===== config.mk =====
export PLATFORM = asap7
export DESIGN_NAME = arbiter_grant_mux
export DESIGN_NICKNAME = d
export VERILOG_FILES = /design/src/rtl/arbiter_pkg.sv /design/src/rtl/arbiter_skid_fifo.sv /design/src/rtl/arbiter_grant_mux.sv
export SDC_FILE = /design/constraint.sdc
export NUM_CORES = 1
export LEC_CHECK = 0
export ABC_AREA = 1
export BUFFER_PORTS_ARGS = -buffer_cell BUFx2_ASAP7_75t_R
export CORE_MARGIN = 1
export CORE_UTILIZATION = 25
export CORNER = WC
export CTS_CLUSTER_SIZE = 24
export DETAILED_ROUTE_END_ITERATION = 12
export PLACE_DENSITY_LB_ADDON = 0.05
export SLEW_MARGIN = 0
export SYNTH_ARGS = -nofsm -noshare
export SYNTH_HDL_FRONTEND = slang
export SYNTH_SLANG_ARGS = --single-unit

===== constraint.sdc =====
# times in ps, capacitances in fF
create_clock -name clk -period 499 [get_ports clk]
set_input_delay 24.95 -clock clk [delete_from_list [all_inputs] [get_ports clk]]
set_output_delay 24.95 -clock clk [all_outputs]
set_load 5 [all_outputs]

===== src/rtl/arbiter_pkg.sv =====
// Shared types and sizing helpers for the arbiter grant-mux stage.
// Holds the FSM state type, the skid FIFO geometry and the index-width helper.
package arbiter_pkg;

   typedef enum logic [1:0] {
      IDLE    = 2'd0,
      XFER    = 2'd1,
      DRAIN   = 2'd2,
      RELEASE = 2'd3
   } arb_state_e;

   localparam int FIFO_DEPTH = 2;
   localparam int FIFO_CNT_W = $clog2(FIFO_DEPTH + 1);
   localparam int FIFO_PTR_W = (FIFO_DEPTH > 1) ? $clog2(FIFO_DEPTH) : 1;

   // A single requester still needs a 1-bit select register.
   function automatic int idx_width(input int n);
      return (n > 1) ? $clog2(n) : 1;
   endfunction

endpackage


===== src/rtl/arbiter_skid_fifo.sv =====
// Small skid FIFO between the selected requester and the master stream.
// Head entry is presented combinationally; occupancy is exported for the drain logic.
module arbiter_skid_fifo
   import arbiter_pkg::*;
#(
   parameter int P_WIDTH = 33
) (
   input  logic                  clk,
   input  logic                  rst,
   input  logic                  push_valid,
   output logic                  push_ready,
   input  logic [P_WIDTH-1:0]    push_data,
   output logic                  pop_valid,
   input  logic                  pop_ready,
   output logic [P_WIDTH-1:0]    pop_data,
   output logic [FIFO_CNT_W-1:0] count
);

   logic [P_WIDTH-1:0]    mem_q [FIFO_DEPTH];
   logic [P_WIDTH-1:0]    mem_d [FIFO_DEPTH];
   logic [FIFO_PTR_W-1:0] wr_ptr_q, wr_ptr_d;
   logic [FIFO_PTR_W-1:0] rd_ptr_q, rd_ptr_d;
   logic [FIFO_CNT_W-1:0] count_q, count_d;
   logic                  push;
   logic                  pop;

   function automatic logic [FIFO_PTR_W-1:0] ptr_inc(input logic [FIFO_PTR_W-1:0] p);
      return (p == FIFO_PTR_W'(FIFO_DEPTH - 1)) ? '0 : p + FIFO_PTR_W'(1);
   endfunction

   // Full blocks the push even when a pop happens in the same cycle.
   assign push_ready = (count_q != FIFO_CNT_W'(FIFO_DEPTH));
   assign pop_valid  = (count_q != '0);
   assign pop_data   = mem_q[rd_ptr_q];
   assign count      = count_q;
   assign push       = push_valid & push_ready;
   assign pop        = pop_valid & pop_ready;

   always_comb begin
      mem_d    = mem_q;
      wr_ptr_d = wr_ptr_q;
      rd_ptr_d = rd_ptr_q;
      count_d  = count_q;
      if (push) begin
         mem_d[wr_ptr_q] = push_data;
         wr_ptr_d        = ptr_inc(wr_ptr_q);
      end
      if (pop) begin
         rd_ptr_d = ptr_inc(rd_ptr_q);
      end
      case ({push, pop})
         2'b10:   count_d = count_q + FIFO_CNT_W'(1);
         2'b01:   count_d = count_q - FIFO_CNT_W'(1);
         default: count_d = count_q;
      endcase
   end

   always_ff @(posedge clk) begin
      if (rst) begin
         mem_q    <= '{default: '0};
         wr_ptr_q <= '0;
         rd_ptr_q <= '0;
         count_q  <= '0;
      end else begin
         mem_q    <= mem_d;
         wr_ptr_q <= wr_ptr_d;
         rd_ptr_q <= rd_ptr_d;
         count_q  <= count_d;
      end
   end

endmodule


===== src/rtl/arbiter_grant_mux.sv =====
// Routes the granted requester's burst onto one master stream and hands the grant back when drained.
// Optional ARBITER_GRANT_MUX_ONEHOT_CHK_EN adds a sticky err output for multi-bit grants seen in IDLE.
module arbiter_grant_mux
   import arbiter_pkg::*;
#(
   parameter int P_REQUESTER_NUM = 3,
   parameter int P_DATA_W        = 32
) (
   input  logic                                clk,
   input  logic                                rst,
   input  logic [P_REQUESTER_NUM-1:0]          grant_valid,
   output logic                                grant_ready,
   input  logic [P_REQUESTER_NUM-1:0]          req_valid,
   input  logic [P_REQUESTER_NUM*P_DATA_W-1:0] req_data,
   input  logic [P_REQUESTER_NUM-1:0]          req_last,
   output logic [P_REQUESTER_NUM-1:0]          req_ready,
   output logic                                m_valid,
   output logic [P_DATA_W-1:0]                 m_data,
   output logic                                m_last,
   input  logic                                m_ready
`ifdef ARBITER_GRANT_MUX_ONEHOT_CHK_EN
   ,
   output logic                                err
`endif
);

   localparam int IDX_W   = idx_width(P_REQUESTER_NUM);
   localparam int ENTRY_W = P_DATA_W + 1;

   arb_state_e                 state_q, state_d;
   logic [IDX_W-1:0]           sel_q, sel_d;
   logic                       grant_ready_q, grant_ready_d;
   logic [IDX_W-1:0]           grant_low_idx;
   logic                       grant_any;

   logic [P_DATA_W-1:0]        lane_data [P_REQUESTER_NUM];
   logic [P_REQUESTER_NUM-1:0] sel_oh;
   logic                       sel_valid;
   logic                       sel_last;
   logic [P_DATA_W-1:0]        sel_data;

   logic                       xfer_active;
   logic                       push_valid;
   logic                       push_ready;
   logic [ENTRY_W-1:0]         push_data;
   logic                       pop_valid;
   logic [ENTRY_W-1:0]         pop_data;
   logic [FIFO_CNT_W-1:0]      fifo_count;
   logic                       beat_accept;
   logic                       beat_pop;

`ifdef ARBITER_GRANT_MUX_ONEHOT_CHK_EN
   logic                       err_q, err_d;
   logic                       grant_multi;

   assign grant_multi = ($countones(grant_valid) > 1);
   assign err         = err_q;
`endif

   // Per-lane unpacking and select decode; the data path is an AND-OR mux on sel_oh.
   for (genvar gi = 0; gi < P_REQUESTER_NUM; gi++) begin : g_lane
      assign lane_data[gi] = req_data[gi*P_DATA_W +: P_DATA_W];
      assign sel_oh[gi]    = (sel_q == IDX_W'(gi));
      assign req_ready[gi] = xfer_active & push_ready & sel_oh[gi];
   end

   assign sel_valid = |(req_valid & sel_oh);
   assign sel_last  = |(req_last & sel_oh);

   always_comb begin
      sel_data = '0;
      for (int i = 0; i < P_REQUESTER_NUM; i++) begin
         if (sel_oh[i]) begin
            sel_data = sel_data | lane_data[i];
         end
      end
   end

   assign grant_any = (grant_valid != '0);

   always_comb begin
      grant_low_idx = '0;
      for (int i = P_REQUESTER_NUM - 1; i >= 0; i--) begin
         if (grant_valid[i]) begin
            grant_low_idx = IDX_W'(i);
         end
      end
   end

   assign xfer_active = (state_q == XFER);
   assign push_valid  = xfer_active & sel_valid;
   assign push_data   = {sel_last, sel_data};
   assign beat_accept = push_valid & push_ready;
   assign beat_pop    = pop_valid & m_ready;

   arbiter_skid_fifo #(
      .P_WIDTH (ENTRY_W)
   ) u_skid_fifo (
      .clk        (clk),
      .rst        (rst),
      .push_valid (push_valid),
      .push_ready (push_ready),
      .push_data  (push_data),
      .pop_valid  (pop_valid),
      .pop_ready  (m_ready),
      .pop_data   (pop_data),
      .count      (fifo_count)
   );

   assign m_valid     = pop_valid;
   assign m_data      = pop_data[P_DATA_W-1:0];
   assign m_last      = pop_data[P_DATA_W];
   assign grant_ready = grant_ready_q;

   always_comb begin
      state_d = state_q;
      sel_d   = sel_q;
`ifdef ARBITER_GRANT_MUX_ONEHOT_CHK_EN
      err_d   = err_q;
`endif
      case (state_q)
         IDLE: begin
            if (grant_any) begin
`ifdef ARBITER_GRANT_MUX_ONEHOT_CHK_EN
               if (grant_multi) begin
                  err_d = 1'b1;
               end else begin
                  sel_d   = grant_low_idx;
                  state_d = XFER;
               end
`else
               sel_d   = grant_low_idx;
               state_d = XFER;
`endif
            end
         end
         XFER: begin
            if (beat_accept && sel_last) begin
               state_d = DRAIN;
            end
         end
         DRAIN: begin
            // Nothing is pushed in DRAIN, so the last pop empties the FIFO this cycle.
            if ((fifo_count == '0) ||
                ((fifo_count == FIFO_CNT_W'(1)) && beat_pop && !beat_accept)) begin
               state_d = RELEASE;
            end
         end
         RELEASE: begin
            if (!grant_any) begin
               state_d = IDLE;
            end
         end
         default: state_d = IDLE;
      endcase
      grant_ready_d = (state_d == RELEASE);
   end

   always_ff @(posedge clk) begin
      if (rst) begin
         state_q       <= IDLE;
         sel_q         <= '0;
         grant_ready_q <= 1'b0;
      end else begin
         state_q       <= state_d;
         sel_q         <= sel_d;
         grant_ready_q <= grant_ready_d;
      end
   end

`ifdef ARBITER_GRANT_MUX_ONEHOT_CHK_EN
   always_ff @(posedge clk) begin
      if (rst) begin
         err_q <= 1'b0;
      end else begin
         err_q <= err_d;
      end
   end
`endif

endmodule

Yosys cells after proc, flatten, opt, wreduce, memory -nomap -nowiden

Index checks and enable logic that the tools add are counted.
Widths: inputs -> output; s select.

Bits in registers: 75
Word-level logic and storage cells: 73
Input port bits: 108
Output and inout port bits: 38

Multiplexer cells: 20
Add/sub/neg operators: 4
Reductions and logical operators: 15
Order comparisons: 3
Bitwise logic cells: 13
Eq/ne operators: 10

Operators by type and width:

| kind                | number |
|---|---|
| $mux 33             | 4 |
| $mux 32             | 3 |
| $bwmux 66           | 1 |
| $or 32x32->32       | 2 |
| $demux 33 s1        | 1 |
| $mux 2              | 7 |
| $eq 2x2->1 const B  | 5 |
| $eq 2x1->1 const B  | 4 |
| $pmux 2 s4          | 1 |
| $and 1x1->1         | 7 |
| $and 3x3->3         | 2 |
| $logic_not 2->1     | 3 |
| $reduce_or 3->1     | 2 |
| $ge 2x2->1 const B  | 2 |
| $logic_and 1x1->1   | 4 |
| $not 1->2           | 2 |
| $pmux 2 s2          | 1 |
| $reduce_bool 2->1   | 2 |
| $reduce_bool 3->1   | 1 |
| $add 1x1->1 const B | 2 |
| $add 2x1->2 const B | 1 |
| $lt 2x1->1 const B  | 1 |
| $mux 1              | 2 |
| $ne 2x2->1 const B  | 1 |
| 4 further kinds     | 4 |

Depth between registers and ports, before layout

Gate-level depths: netlist of run 1.

Depth after elaboration: 11
Gate-level depth with buffers: 10
Gate-level depth less buffers: 8

Modules after synthesis

Synthesis of run 1 repeated with hierarchy kept, for this count alone.

Cell total of the unflattened synthesis: 562
Area total of the unflattened synthesis: 68.701 um^2

By module, submodules not included:

| module            | seq. area each (um^2) | cells each | area an instance (um^2) | times used |
|---|---|---|---|---|
| arbiter_skid_fifo | 20.412                | 430        | 53.115                  | 1 |
| arbiter_grant_mux | 1.458                 | 132        | 15.586                  | 1 |

Least setup slack after synthesis of run 1

OpenSTA, ideal clock, no wires.

Kind: register -> register
From: reg sel_q[0]
To: reg u_skid_fifo.mem_q[35] in the netlist's numbering
Data required time: 470.8 ps
Setup time: 28.2 ps
Clock period less this slack: 441.4 ps
Arrival time: 413.2 ps
Buffers on the path: 2
Path slack: 57.6 ps
Stages on the path, launching flop included: 10
Path through: DFFHQNx1 > INVx2 > NAND3x1 > INVx1 > OAI21x1 > INVx4 > NAND2x2 > BUFx6f > BUFx3 > OA21x2

Cells in the longest elaborated chain, start to end: 7
Elaborated cells between the ends (all ways): 13
Classes of those cells: eq/ne: 2; mux: 4; bitwise: 5; reduce/logical: 2

RTL lines:

| item                   | RTL line                 | source |
|---|---|---|
| start, declared        | arbiter_grant_mux.sv:31  | `logic [IDX_W-1:0] sel_q, sel_d;` |
| start signal, assigned | arbiter_grant_mux.sv:166 | `sel_q <= sel_d;` |
| $logic_not 2->1        | arbiter_grant_mux.sv:63  | `assign sel_oh[gi] = (sel_q == IDX_W'(gi));` |
| $mux 32                | arbiter_grant_mux.sv:73  | `if (sel_oh[i]) begin` |
| $or 32x32->32          | arbiter_grant_mux.sv:74  | `sel_data = sel_data \| lane_data[i];` |
| $mux 32                | arbiter_grant_mux.sv:73  |  |
| $or 32x32->32          | arbiter_grant_mux.sv:74  |  |
| $mux 32                | arbiter_grant_mux.sv:73  |  |
| $bwmux 66              | arbiter_skid_fifo.sv:45  | `mem_d[wr_ptr_q] = push_data;` |
| end signal, assigned   | arbiter_skid_fifo.sv:65  | `mem_q <= mem_d;` |
| end, declared          | arbiter_skid_fifo.sv:19  | `logic [P_WIDTH-1:0] mem_q [FIFO_DEPTH];` |

Several ways; a longest one is shown, not always the timed one.
A chain may end at the register's enable or synchronous reset.

Worst setup path in the final report of run 1

From: reg sel_q[1]
To: out req_ready[2]

Cells in the longest elaborated chain, start to end: 2

RTL lines:

| item          | RTL line                | source |
|---|---|---|
| $eq 2x2->1    | arbiter_grant_mux.sv:63 |  |
| $and 1x1->1   | arbiter_grant_mux.sv:64 | `assign req_ready[gi] = xfer_active & push_ready & sel_oh[gi];` |
| end, declared | arbiter_grant_mux.sv:16 | `output logic [P_REQUESTER_NUM-1:0] req_ready,` |

No other way between the ends.

==> impl_metrics.json, run 1 <==
{
  "outcome": "complete, no violations",
  "start_util": 0.2561,
  "clk-insertion-delay-late_ps": 93,
  "hold_path_origin": "req_data[56]",
  "finalClockSkew_ps": 6.447,
  "switching_share": 0.3819,
  "synthMostInstantiatedCell": "AOI21x1",
  "share_seq_of_total_power": 0.357,
  "die_height_um": 17.71,
  "synth_top_area_share": 0.3544,
  "timing.max_cap.violations": 0,
  "post_synthesis_net_count": 563,
  "final_layout_size_suffix_gt1_frac": 0.5290,
  "post_synth.cell_area_avg_um2": 0.1356,
  "synth.top_cells.by_count": "AOI21x1, DFFHQNx1, OA21x2",
  "detail_route.first_pass.iterations": 4,
  "wirelength_mm": 1.677,
  "netlist_instances": 455,
  "crit-reg2reg-capture": "u_skid_fifo.mem_q[65]",
  "vdd.ir_drop.worst_mv": 1.466,
  "core_um2": 241.0,
  "power.density_nw_per_um2": 6532,
  "clock_tree_from_tritoncts": "done",
  "flow.area_growth_from_synthesis_pct": 24.83,
  "timing.reg2reg.setup_slack_ps": 53,
  "io_buffer_count": 145,
  "critical_path.top_delay_family": "buffers and inverters",
  "ant_nets": 0,
  "drt_initial_violations": 177,
  "rsz_0062_raised_after_global_routing": "false",
  "post_dp_cell_area_um2": 73.15,
  "r2r_cells": 8,
  "path_class": "reg2out",
  "crit_path_start_kind": "flop",
  "route.detailed.drc": 0,
  "synth_area_leader_cell": "DFFHQNx1",
  "switching_power_mw": 0.1922,
  "ys_async_sr_fraction": 0,
  "wl_per_cell_um": 2.285,
  "cp_max_fo": 24,
  "utilization": 0.3197,
  "core.rowCount": 57,
  "leakagePower_nw": 980.4,
  "floorplan.io_pins": 146,
  "largest_net_degree_at_the_start_of_global_routing": 47,
  "worst-endpoint-arrival_ps": 445,
  "timing.critical_path.slowest_stage_cell": "DFFHQNx2",
  "final_area_um2": 77.04,
  "dp_hpwl_mm": 1.197,
  "netlist_top_cells_area": "DFFHQNx1, AOI21x1, OA21x2",
  "synth_warnings": 1,
  "globalRouteOverflowTotal": 0,
  "numPlacedInstances": 689,
  "path_buf_inv": 3,
  "total_internal_power_mw": 0.3101,
  "period_share": 0.9427,
  "worstReg2RegStart": "sel_q[0]",
  "clock_tree.buffer_depth": 2,
  "final_max_slew_viol_count": 0,
  "relSlewSlack": 0.2918,
  "grt_use_total": 0.06384,
  "yosysSeqAreaShare": 0.3544,
  "count_of_placed_standard_cells_in_the_final_layout_fillers_left_out": 734,
  "fin_nets": 723,
  "share_comb_of_total_power": 0.454,
  "finalWorstPathRequiredPeriod_ps": 470.4,
  "area_of_the_die_um2": 313.7,
  "synth_flop_cell": "DFFHQNx1",
  "achievable-frequency_mhz": 2126,
  "path_clk_slew_ps": 36,
  "final_hold_viol_count": 0,
  "finalWeightedCongestion": 0.5088,
  "critical-path-top-cell-by-count": "BUFx2",
  "cts_inserted_buffers": 9,
  "synth_cell_type_count": 27,
  "hold_path_depth": 3,
  "endpoint_worst_hold": "u_skid_fifo.mem_q[24]",
  "clock_power_share": 0.189,
  "num_vias": 4862,
  "number_of_storage_elements_in_the_synthesis_netlist": 75,
  "cts-htree-levels": 3,
  "dieWidth_um": 17.71,
  "number_of_global_route_vias_before_repair": 4806,
  "cts.root.buffer_cell": "BUFx4",
  "antennaDiodeCount": 0,
  "cp.required_ps": 474,
  "critPathMaxStageDelay_ps": 112,
  "vias_per_cell": 6.624,
  "critical_path.cell_chain": "BUFx4f -> NOR2x1 -> BUFx2 -> AND2x2 -> BUFx2",
  "grt_first_pass_wirelength_mm": 2.514,
  "clock_sink_count": 75,
  "min-delay-path-class": "in2reg",
  "timing_worst_slew_pin_value_ps": 226.6,
  "finalSetupTns_ps": 0,
  "fill_cell_instance_count_of_the_final_layout": 1161,
  "endpoint_kind": "primary output",
  "timing.final.setup_violations": 0,
  "post_synth_instance_area_um2": 61.72
}
[placed cells by master (no fill, tap or decap), types with 3 or more instances in the layout]
| master | Yosys | final |
|---|---|---|
| BUFx2 | 27 | 183 |
| OA21x2 | 68 | 68 |
| NAND2x1 | 8 | 8 |
| BUFx3 | 9 | 8 |
| BUFx4 | 3 | 10 |
| DFFHQNx1 | 75 | 72 |
| NAND3x1 | 5 | 5 |
| OR3x1 | 4 | 4 |
| AOI21x1 | 105 | 105 |
| AND2x2 | 36 | 36 |
| AO221x1 | 31 | 31 |
| INVx1 | 12 | 11 |
| AO21x1 | 3 | 3 |
| INVx2 | 3 | 3 |
| INVx3 | 0 | 4 |
| DFFHQNx2 | 0 | 3 |
| AND3x1 | 42 | 42 |
| NOR2x1 | 6 | 6 |
[sequential cells by signal, summed over array words and instances (netlist names)]
signal / flops
u_skid_fifo.wr_ptr_q: 1
u_skid_fifo.count: 2
sel_q: 2
grant_ready: 1
u_skid_fifo.rd_ptr_q: 1
state_q: 2
u_skid_fifo.mem_q: 66
[per-layer routing]
layer	global-route usage	wire length, um
M7	0	0
M6	0	0
M5	0.02836	90
M4	0.02030	112
M3	0.1206	761
M2	0.1444	713
[metrics by stage]
stage | setup WS, ps | total power, mW | hold slack [ps]
floorplan | 57.63 | 0.3644 | 62.25
global placement | 57.34 | 0.4144 | 93.29
detailed placement | 56.05 | 0.4151 | 94.28
CTS | 5.838 | 0.5092 | 0.3400
global route | 2.716 | 0.5240 | 0.3032
finish | 28.57 | 0.5032 | 6.438
[how the worst max path moves through the flow]
stage                     startpoint               endpoint  slack, ps  cells after the start
final                       sel_q[1]           req_ready[2]         29                      5
after global routing        sel_q[1]           req_ready[2]          3                      5
after CTS                   sel_q[1]           req_ready[2]          6                      5
after detailed placement    sel_q[1]   u_skid_fifo.mem_q[0]         56                      5
after global placement      sel_q[1]   u_skid_fifo.mem_q[0]         57                      5
after floorplan             sel_q[0]  u_skid_fifo.mem_q[35]         58                      9
[final cells by class]
class | count | area, um^2 | area share
Multi-Input combinational cell | 319 | 34.77 | 0.4514
Sequential cell | 75 | 21.91 | 0.2844
Timing Repair Buffer | 194 | 14.48 | 0.1879
Tap cell | 114 | 3.324 | 0.04315
Clock buffer | 13 | 1.516 | 0.01968
Inverter | 16 | 0.8165 | 0.01060
Clock inverter | 3 | 0.2187 | 0.002839
[worst reg2reg max path, delay by kind of cell (launching register included)]
kind	cells	stage delay, ps
buffers and inverters	4	142
AO/OA/AOI/OAI	2	118
flip-flops	1	109
AND/OR/NAND/NOR	2	57
[power groups by stage]
stage	sequential [mW]	combinational [mW]	clock [mW]
6_report	0.180	0.228	0.0953
5_1_grt	0.181	0.241	0.102
4_1_cts	0.180	0.232	0.0979
3_5_place_dp	0.186	0.229	0
3_3_place_gp	0.186	0.229	0
2_1_floorplan	0.181	0.183	0
[timing repair]
item	CTS	global route
hold buffers	15	14
endpoints found under the hold margin	23	22
resized for setup	1	1
setup endpoints to repair	1	1
setup buffers	0	0
[kinds of logic (layout without fill, tap and decap cells)]
group,count (synthesis),count (layout),synth area share
buf+inv,61,226,0.08221
simple gates,104,104,0.1552
compound gates,213,213,0.4030
flops,75,75,0.3544
xor+xnor,2,2,0.005197
Power figures use the tool's default switching activity.
==> run 2, diff against run 1 <==
--- a/config.mk
+++ b/config.mk
@@ -7,6 +7,8 @@
 export LEC_CHECK = 0
 export ABC_AREA = 1
 export BUFFER_PORTS_ARGS = -buffer_cell BUFx2_ASAP7_75t_R
+export CELL_PAD_IN_SITES_DETAIL_PLACEMENT = 1
+export CELL_PAD_IN_SITES_GLOBAL_PLACEMENT = 1
 export CORE_MARGIN = 1
 export CORE_UTILIZATION = 25
 export CORNER = WC
==> impl_metrics.json, run 2 (synthesized netlist as in run 1, its figures left out) <==
{
  "vias_per_cell": 6.672,
  "cp_max_fo": 25,
  "route.detailed.drc": 0,
  "final_hold_viol_count": 0,
  "timing.final.setup_violations": 0,
  "clock_tree.buffer_depth": 2,
  "fin_nets": 719,
  "largest_register_ffs": 66,
  "start_util": 0.2561,
  "vdd.ir_drop.worst_mv": 1.448,
  "num_vias": 4864,
  "total_power_mw": 0.4934,
  "dieWidth_um": 17.71,
  "core.rowCount": 57,
  "die_height_um": 17.71,
  "multi_input_comb_area_um2": 34.77,
  "ant_nets": 0,
  "floorplan.io_pins": 146,
  "relSlewSlack": 0.4320,
  "drt_initial_violations": 80,
  "final_max_slew_viol_count": 0,
  "crit_path_start_kind": "flop",
  "grt_first_pass_wirelength_mm": 2.650,
  "finalSetupTns_ps": 0,
  "wl_per_cell_um": 2.359,
  "fill_cell_instance_count_of_the_final_layout": 1368,
  "clock_tree_from_tritoncts": "done",
  "cts_inserted_buffers": 9,
  "most-common-layout-cells": "BUFx2, AOI21x1, DFFHQNx1",
  "endpoint_kind": "primary output",
  "cts.root.buffer_cell": "BUFx4",
  "outcome": "complete, no violations",
  "power.density_nw_per_um2": 6423,
  "wirelength_mm": 1.720,
  "period_share": 0.9318,
  "number_of_global_route_vias_before_repair": 5096,
  "largest_net_degree_at_the_start_of_global_routing": 38,
  "clk-insertion-delay-late_ps": 92,
  "seq_area_um2": 21.91,
  "leakagePower_nw": 982.3,
  "globalRouteOverflowTotal": 0,
  "grt_use_total": 0.06634,
  "final_layout_size_suffix_gt1_frac": 0.5252,
  "cp.required_ps": 474,
  "min-delay-path-class": "in2reg",
  "detail_route.first_pass.iterations": 4,
  "achievable-frequency_mhz": 2151,
  "worst-endpoint-arrival_ps": 440,
  "timing_worst_slew_pin_value_ps": 181.8,
  "flow.area_growth_from_synthesis_pct": 24.45,
  "path_class": "reg2out",
  "core_um2": 241.0,
  "timing.max_cap.violations": 0,
  "finalWeightedCongestion": 0.5145,
  "io_buffer_count": 145,
  "largest-register": "u_skid_fifo.mem_q",
  "cts-htree-levels": 3,
  "finalWorstPathRequiredPeriod_ps": 464.9,
  "clock_sink_count": 75,
  "finalClockSkew_ps": 6.003,
  "timing.reg2reg.setup_slack_ps": 44,
  "final_common_cell": "BUFx2",
  "dp_hpwl_mm": 1.235,
  "path_clk_slew_ps": 37,
  "antennaDiodeCount": 0,
  "rsz_0062_raised_after_global_routing": "false",
  "area_of_the_die_um2": 313.7
}
-- run 2: cell count changes in the layout (fill, tap and decap cells not counted) --
cell / change
BUFx3: -4
BUFx4: +1
BUFx6f: +6
INVx5: +1
BUFx10: -2
BUFx2: -6
BUFx4f: -1
-- run 2: power breakdown --
| group | switching, mW | internal (mW) |
|---|---|---|
| registers | 0.0122 | 0.166 |
| logic | 0.130 | 0.101 |
| clock network | 0.0506 | 0.0328 |
-- run 2: repair_timing --
action / CTS / global route
endpoints found under the hold margin: 20 / 20
resized for setup: 2 / 2
setup buffers: 0 / 1
pin swaps: 0 / 0
gates cloned: 0 / 0
endpoints found under the setup margin: 1 / 1
hold buffers: 13 / 12
-- run 2: worst paths after layout --
kind | from | to | cells past startpoint
setup / recovery | sel_q[1] | req_ready[2] | 5
hold / removal | req_data[95] | u_skid_fifo.mem_q[31] | 3
setup reg to reg | sel_q[1] | u_skid_fifo.mem_q[27] | 8
hold reg to reg | u_skid_fifo.mem_q[55] | u_skid_fifo.mem_q[55] | 2
-- run 2: stage by stage --
stage / util / hold WS (ps) / instance area [um^2] / std cells / worst slack (ps)
floorplan: - / 62.25 / 61.72 / 455 / 57.63
global placement: 0.3045 / 93.54 / 73.40 / 688 / 54.40
detailed placement: 0.3045 / 93.80 / 73.40 / 688 / 51.94
CTS: 0.3146 / 0.03568 / 75.82 / 716 / 8.169
global route: 0.3187 / 0.04032 / 76.81 / 729 / 11.70
finish: 0.3187 / 5.867 / 76.81 / 729 / 34.06
-- run 2: area by class of cell --
type,instances,share of cell area
repair buffers,190,0.1894
multi-input cells,319,0.4527
flip-flops and latches,75,0.2853
clock buffers,11,0.01443
well taps,114,0.04328
clock inverters,4,0.004176
inverters,16,0.01063
-- run 2: metal layers --
layer  wire length, um  track usage  vias to the layer above
M2                 729       0.1471                     2605
M3                 799       0.1294                      220
M6                   0            0                        0
M1                   -            -                     1949
M7                   0            0                        -
M4                  94      0.01821                       90
M5                  97      0.03001                        0
-- run 2: critical path, stage by stage (launching register included) --
cell and delay [ps]:
DFFHQNx2 115, BUFx6f 50, NOR2x1 27, BUFx4 68
AND2x2 42, BUFx2 41
==> run 3, diff against run 2 <==
--- a/config.mk
+++ b/config.mk
@@ -9,11 +9,12 @@
 export BUFFER_PORTS_ARGS = -buffer_cell BUFx2_ASAP7_75t_R
 export CELL_PAD_IN_SITES_DETAIL_PLACEMENT = 1
 export CELL_PAD_IN_SITES_GLOBAL_PLACEMENT = 1
-export CORE_MARGIN = 1
+export CORE_MARGIN = 2.5
 export CORE_UTILIZATION = 25
 export CORNER = WC
 export CTS_CLUSTER_SIZE = 24
 export DETAILED_ROUTE_END_ITERATION = 12
+export MAX_ROUTING_LAYER = M5
 export PLACE_DENSITY_LB_ADDON = 0.05
 export SLEW_MARGIN = 0
 export SYNTH_ARGS = -nofsm -noshare
==> impl_metrics.json, run 3 (synthesized netlist as in run 1, its figures left out) <==
{
  "worst-endpoint-arrival_ps": 441,
  "timing_worst_slew_pin_value_ps": 212.5,
  "largest_register_ffs": 66,
  "detail_route.first_pass.iterations": 4,
  "clk-insertion-delay-late_ps": 95,
  "number_of_global_route_vias_before_repair": 4976,
  "timing.critical_path.slowest_stage_cell": "DFFHQNx2",
  "power.density_nw_per_um2": 6652,
  "cts-htree-levels": 3,
  "cp_max_fo": 20,
  "m2Wirelength_um": 720,
  "leakagePower_nw": 993.0,
  "fin_nets": 726,
  "critPathMaxStageDelay_ps": 121,
  "grt_use_total": 0.06884,
  "outcome": "complete, no violations",
  "fill_cell_instance_count_of_the_final_layout": 1397,
  "timing.final.setup_violations": 0,
  "clock_sink_count": 75,
  "path_class": "reg2out",
  "top_layer_reached_by_signal_wires": "M5",
  "die_height_um": 20.71,
  "most-common-layout-cells": "BUFx2, AOI21x1, DFFHQNx1",
  "cts.root.buffer_cell": "BUFx4",
  "achievable-frequency_mhz": 2145,
  "clock_tree.buffer_depth": 2,
  "relSlewSlack": 0.3359,
  "area_of_the_die_um2": 429.0,
  "wl_per_cell_um": 2.570,
  "final_common_cell": "BUFx2",
  "m4WireLength_um": 170,
  "io_buffer_count": 145,
  "cp.required_ps": 474,
  "floorplan.io_pins": 146,
  "hold_ws_ps": 4.213,
  "core_um2": 241.0,
  "cts_inserted_buffers": 9,
  "worst_slack_ps": 32.87,
  "min-delay-path-class": "in2reg",
  "drt_initial_violations": 138,
  "globalRouteOverflowTotal": 0,
  "count_of_placed_standard_cells_in_the_final_layout_fillers_left_out": 737,
  "m3RoutedLength_um": 878,
  "final_layout_size_suffix_gt1_frac": 0.5313,
  "start_util": 0.2561,
  "vias_per_cell": 6.616,
  "path_clk_slew_ps": 39,
  "largest_net_degree_at_the_start_of_global_routing": 41,
  "num_vias": 4876,
  "final_hold_viol_count": 0,
  "finalWeightedCongestion": 0.5359,
  "pre_cts_slack_ps": 57.65,
  "vdd.ir_drop.worst_mv": 1.351,
  "timing.max_cap.violations": 0,
  "rsz_0062_raised_after_global_routing": "false",
  "dp_hpwl_mm": 1.464,
  "finalWorstPathRequiredPeriod_ps": 466.1,
  "largest-register": "u_skid_fifo.mem_q",
  "finalClockSkew_ps": 7.788,
  "endpoint_kind": "primary output",
  "flow.area_growth_from_synthesis_pct": 25.75,
  "dieWidth_um": 20.71,
  "antennaDiodeCount": 0,
  "grt_first_pass_wirelength_mm": 2.846,
  "finalSetupTns_ps": 0,
  "route.detailed.drc": 0,
  "clock_tree_from_tritoncts": "done",
  "period_share": 0.9341,
  "final_max_slew_viol_count": 0,
  "crit_path_start_kind": "flop",
  "ant_nets": 0,
  "wirelength_mm": 1.894,
  "numPlacedInstances": 689,
  "core.rowCount": 57,
  "critical_path.cell_chain": "BUFx4f -> NOR2x1 -> BUFx3 -> AND2x2 -> BUFx2"
}
run 3: final cells by class:
cell class	instances	area, um^2	share of cell area
multi-input combinational	319	34.77	0.4481
timing repair buffer	197	14.77	0.1903
sequential	75	21.91	0.2824
clock buffer	14	1.866	0.02405
tap	114	3.324	0.04283
inverter	16	0.8165	0.01052
clock inverter	2	0.1458	0.001879
run 3: worst paths after layout:
check	start	end	slack [ps]	cells past startpoint
min reg2reg	u_skid_fifo.mem_q[61]	u_skid_fifo.mem_q[61]	100	2
max	sel_q[1]	req_ready[2]	33	5
min	req_data[86]	u_skid_fifo.mem_q[55]	4	4
max reg2reg	sel_q[1]	u_skid_fifo.mem_q[40]	44	9
run 3: critical path, delay by kind of cell, from the launching register on:
| kind | cells | cell delay [ps] |
|---|---|---|
| simple gates | 2 | 69 |
| flops | 1 | 121 |
| buf+inv | 3 | 151 |
run 3: metal layers:
| layer | track usage | up-vias |
|---|---|---|
| M5 | 0.02167 | 0 |
| M2 | 0.1044 | 2617 |
| M6 | - | 0 |
| M7 | - | - |
| M3 | 0.1040 | 213 |
| M4 | 0.02894 | 82 |
| M1 | - | 1964 |
run 3: per-stage QoR:
step                utilization  total power, mW  area, um^2
floorplan                     -           0.3644       61.72
global placement         0.3038           0.4157       73.21
detailed placement       0.3038           0.4174       73.21
CTS                      0.3162           0.5230       76.21
global route             0.3220           0.5396       77.61
finish                   0.3220           0.5163       77.61
run 3: repair_timing:
action                                  CTS  global route
endpoints found under the setup margin    1            19
hold buffers                             13            16
resized for setup                         2             1
setup buffers                             0             3
hold endpoints to repair                 19            26
run 3: report_power, final:
group | switching [mW] | leakage, nW | internal, mW
logic | 0.130 | 760 | 0.101
registers | 0.0129 | 197 | 0.166
clock network | 0.0502 | 35.8 | 0.0561
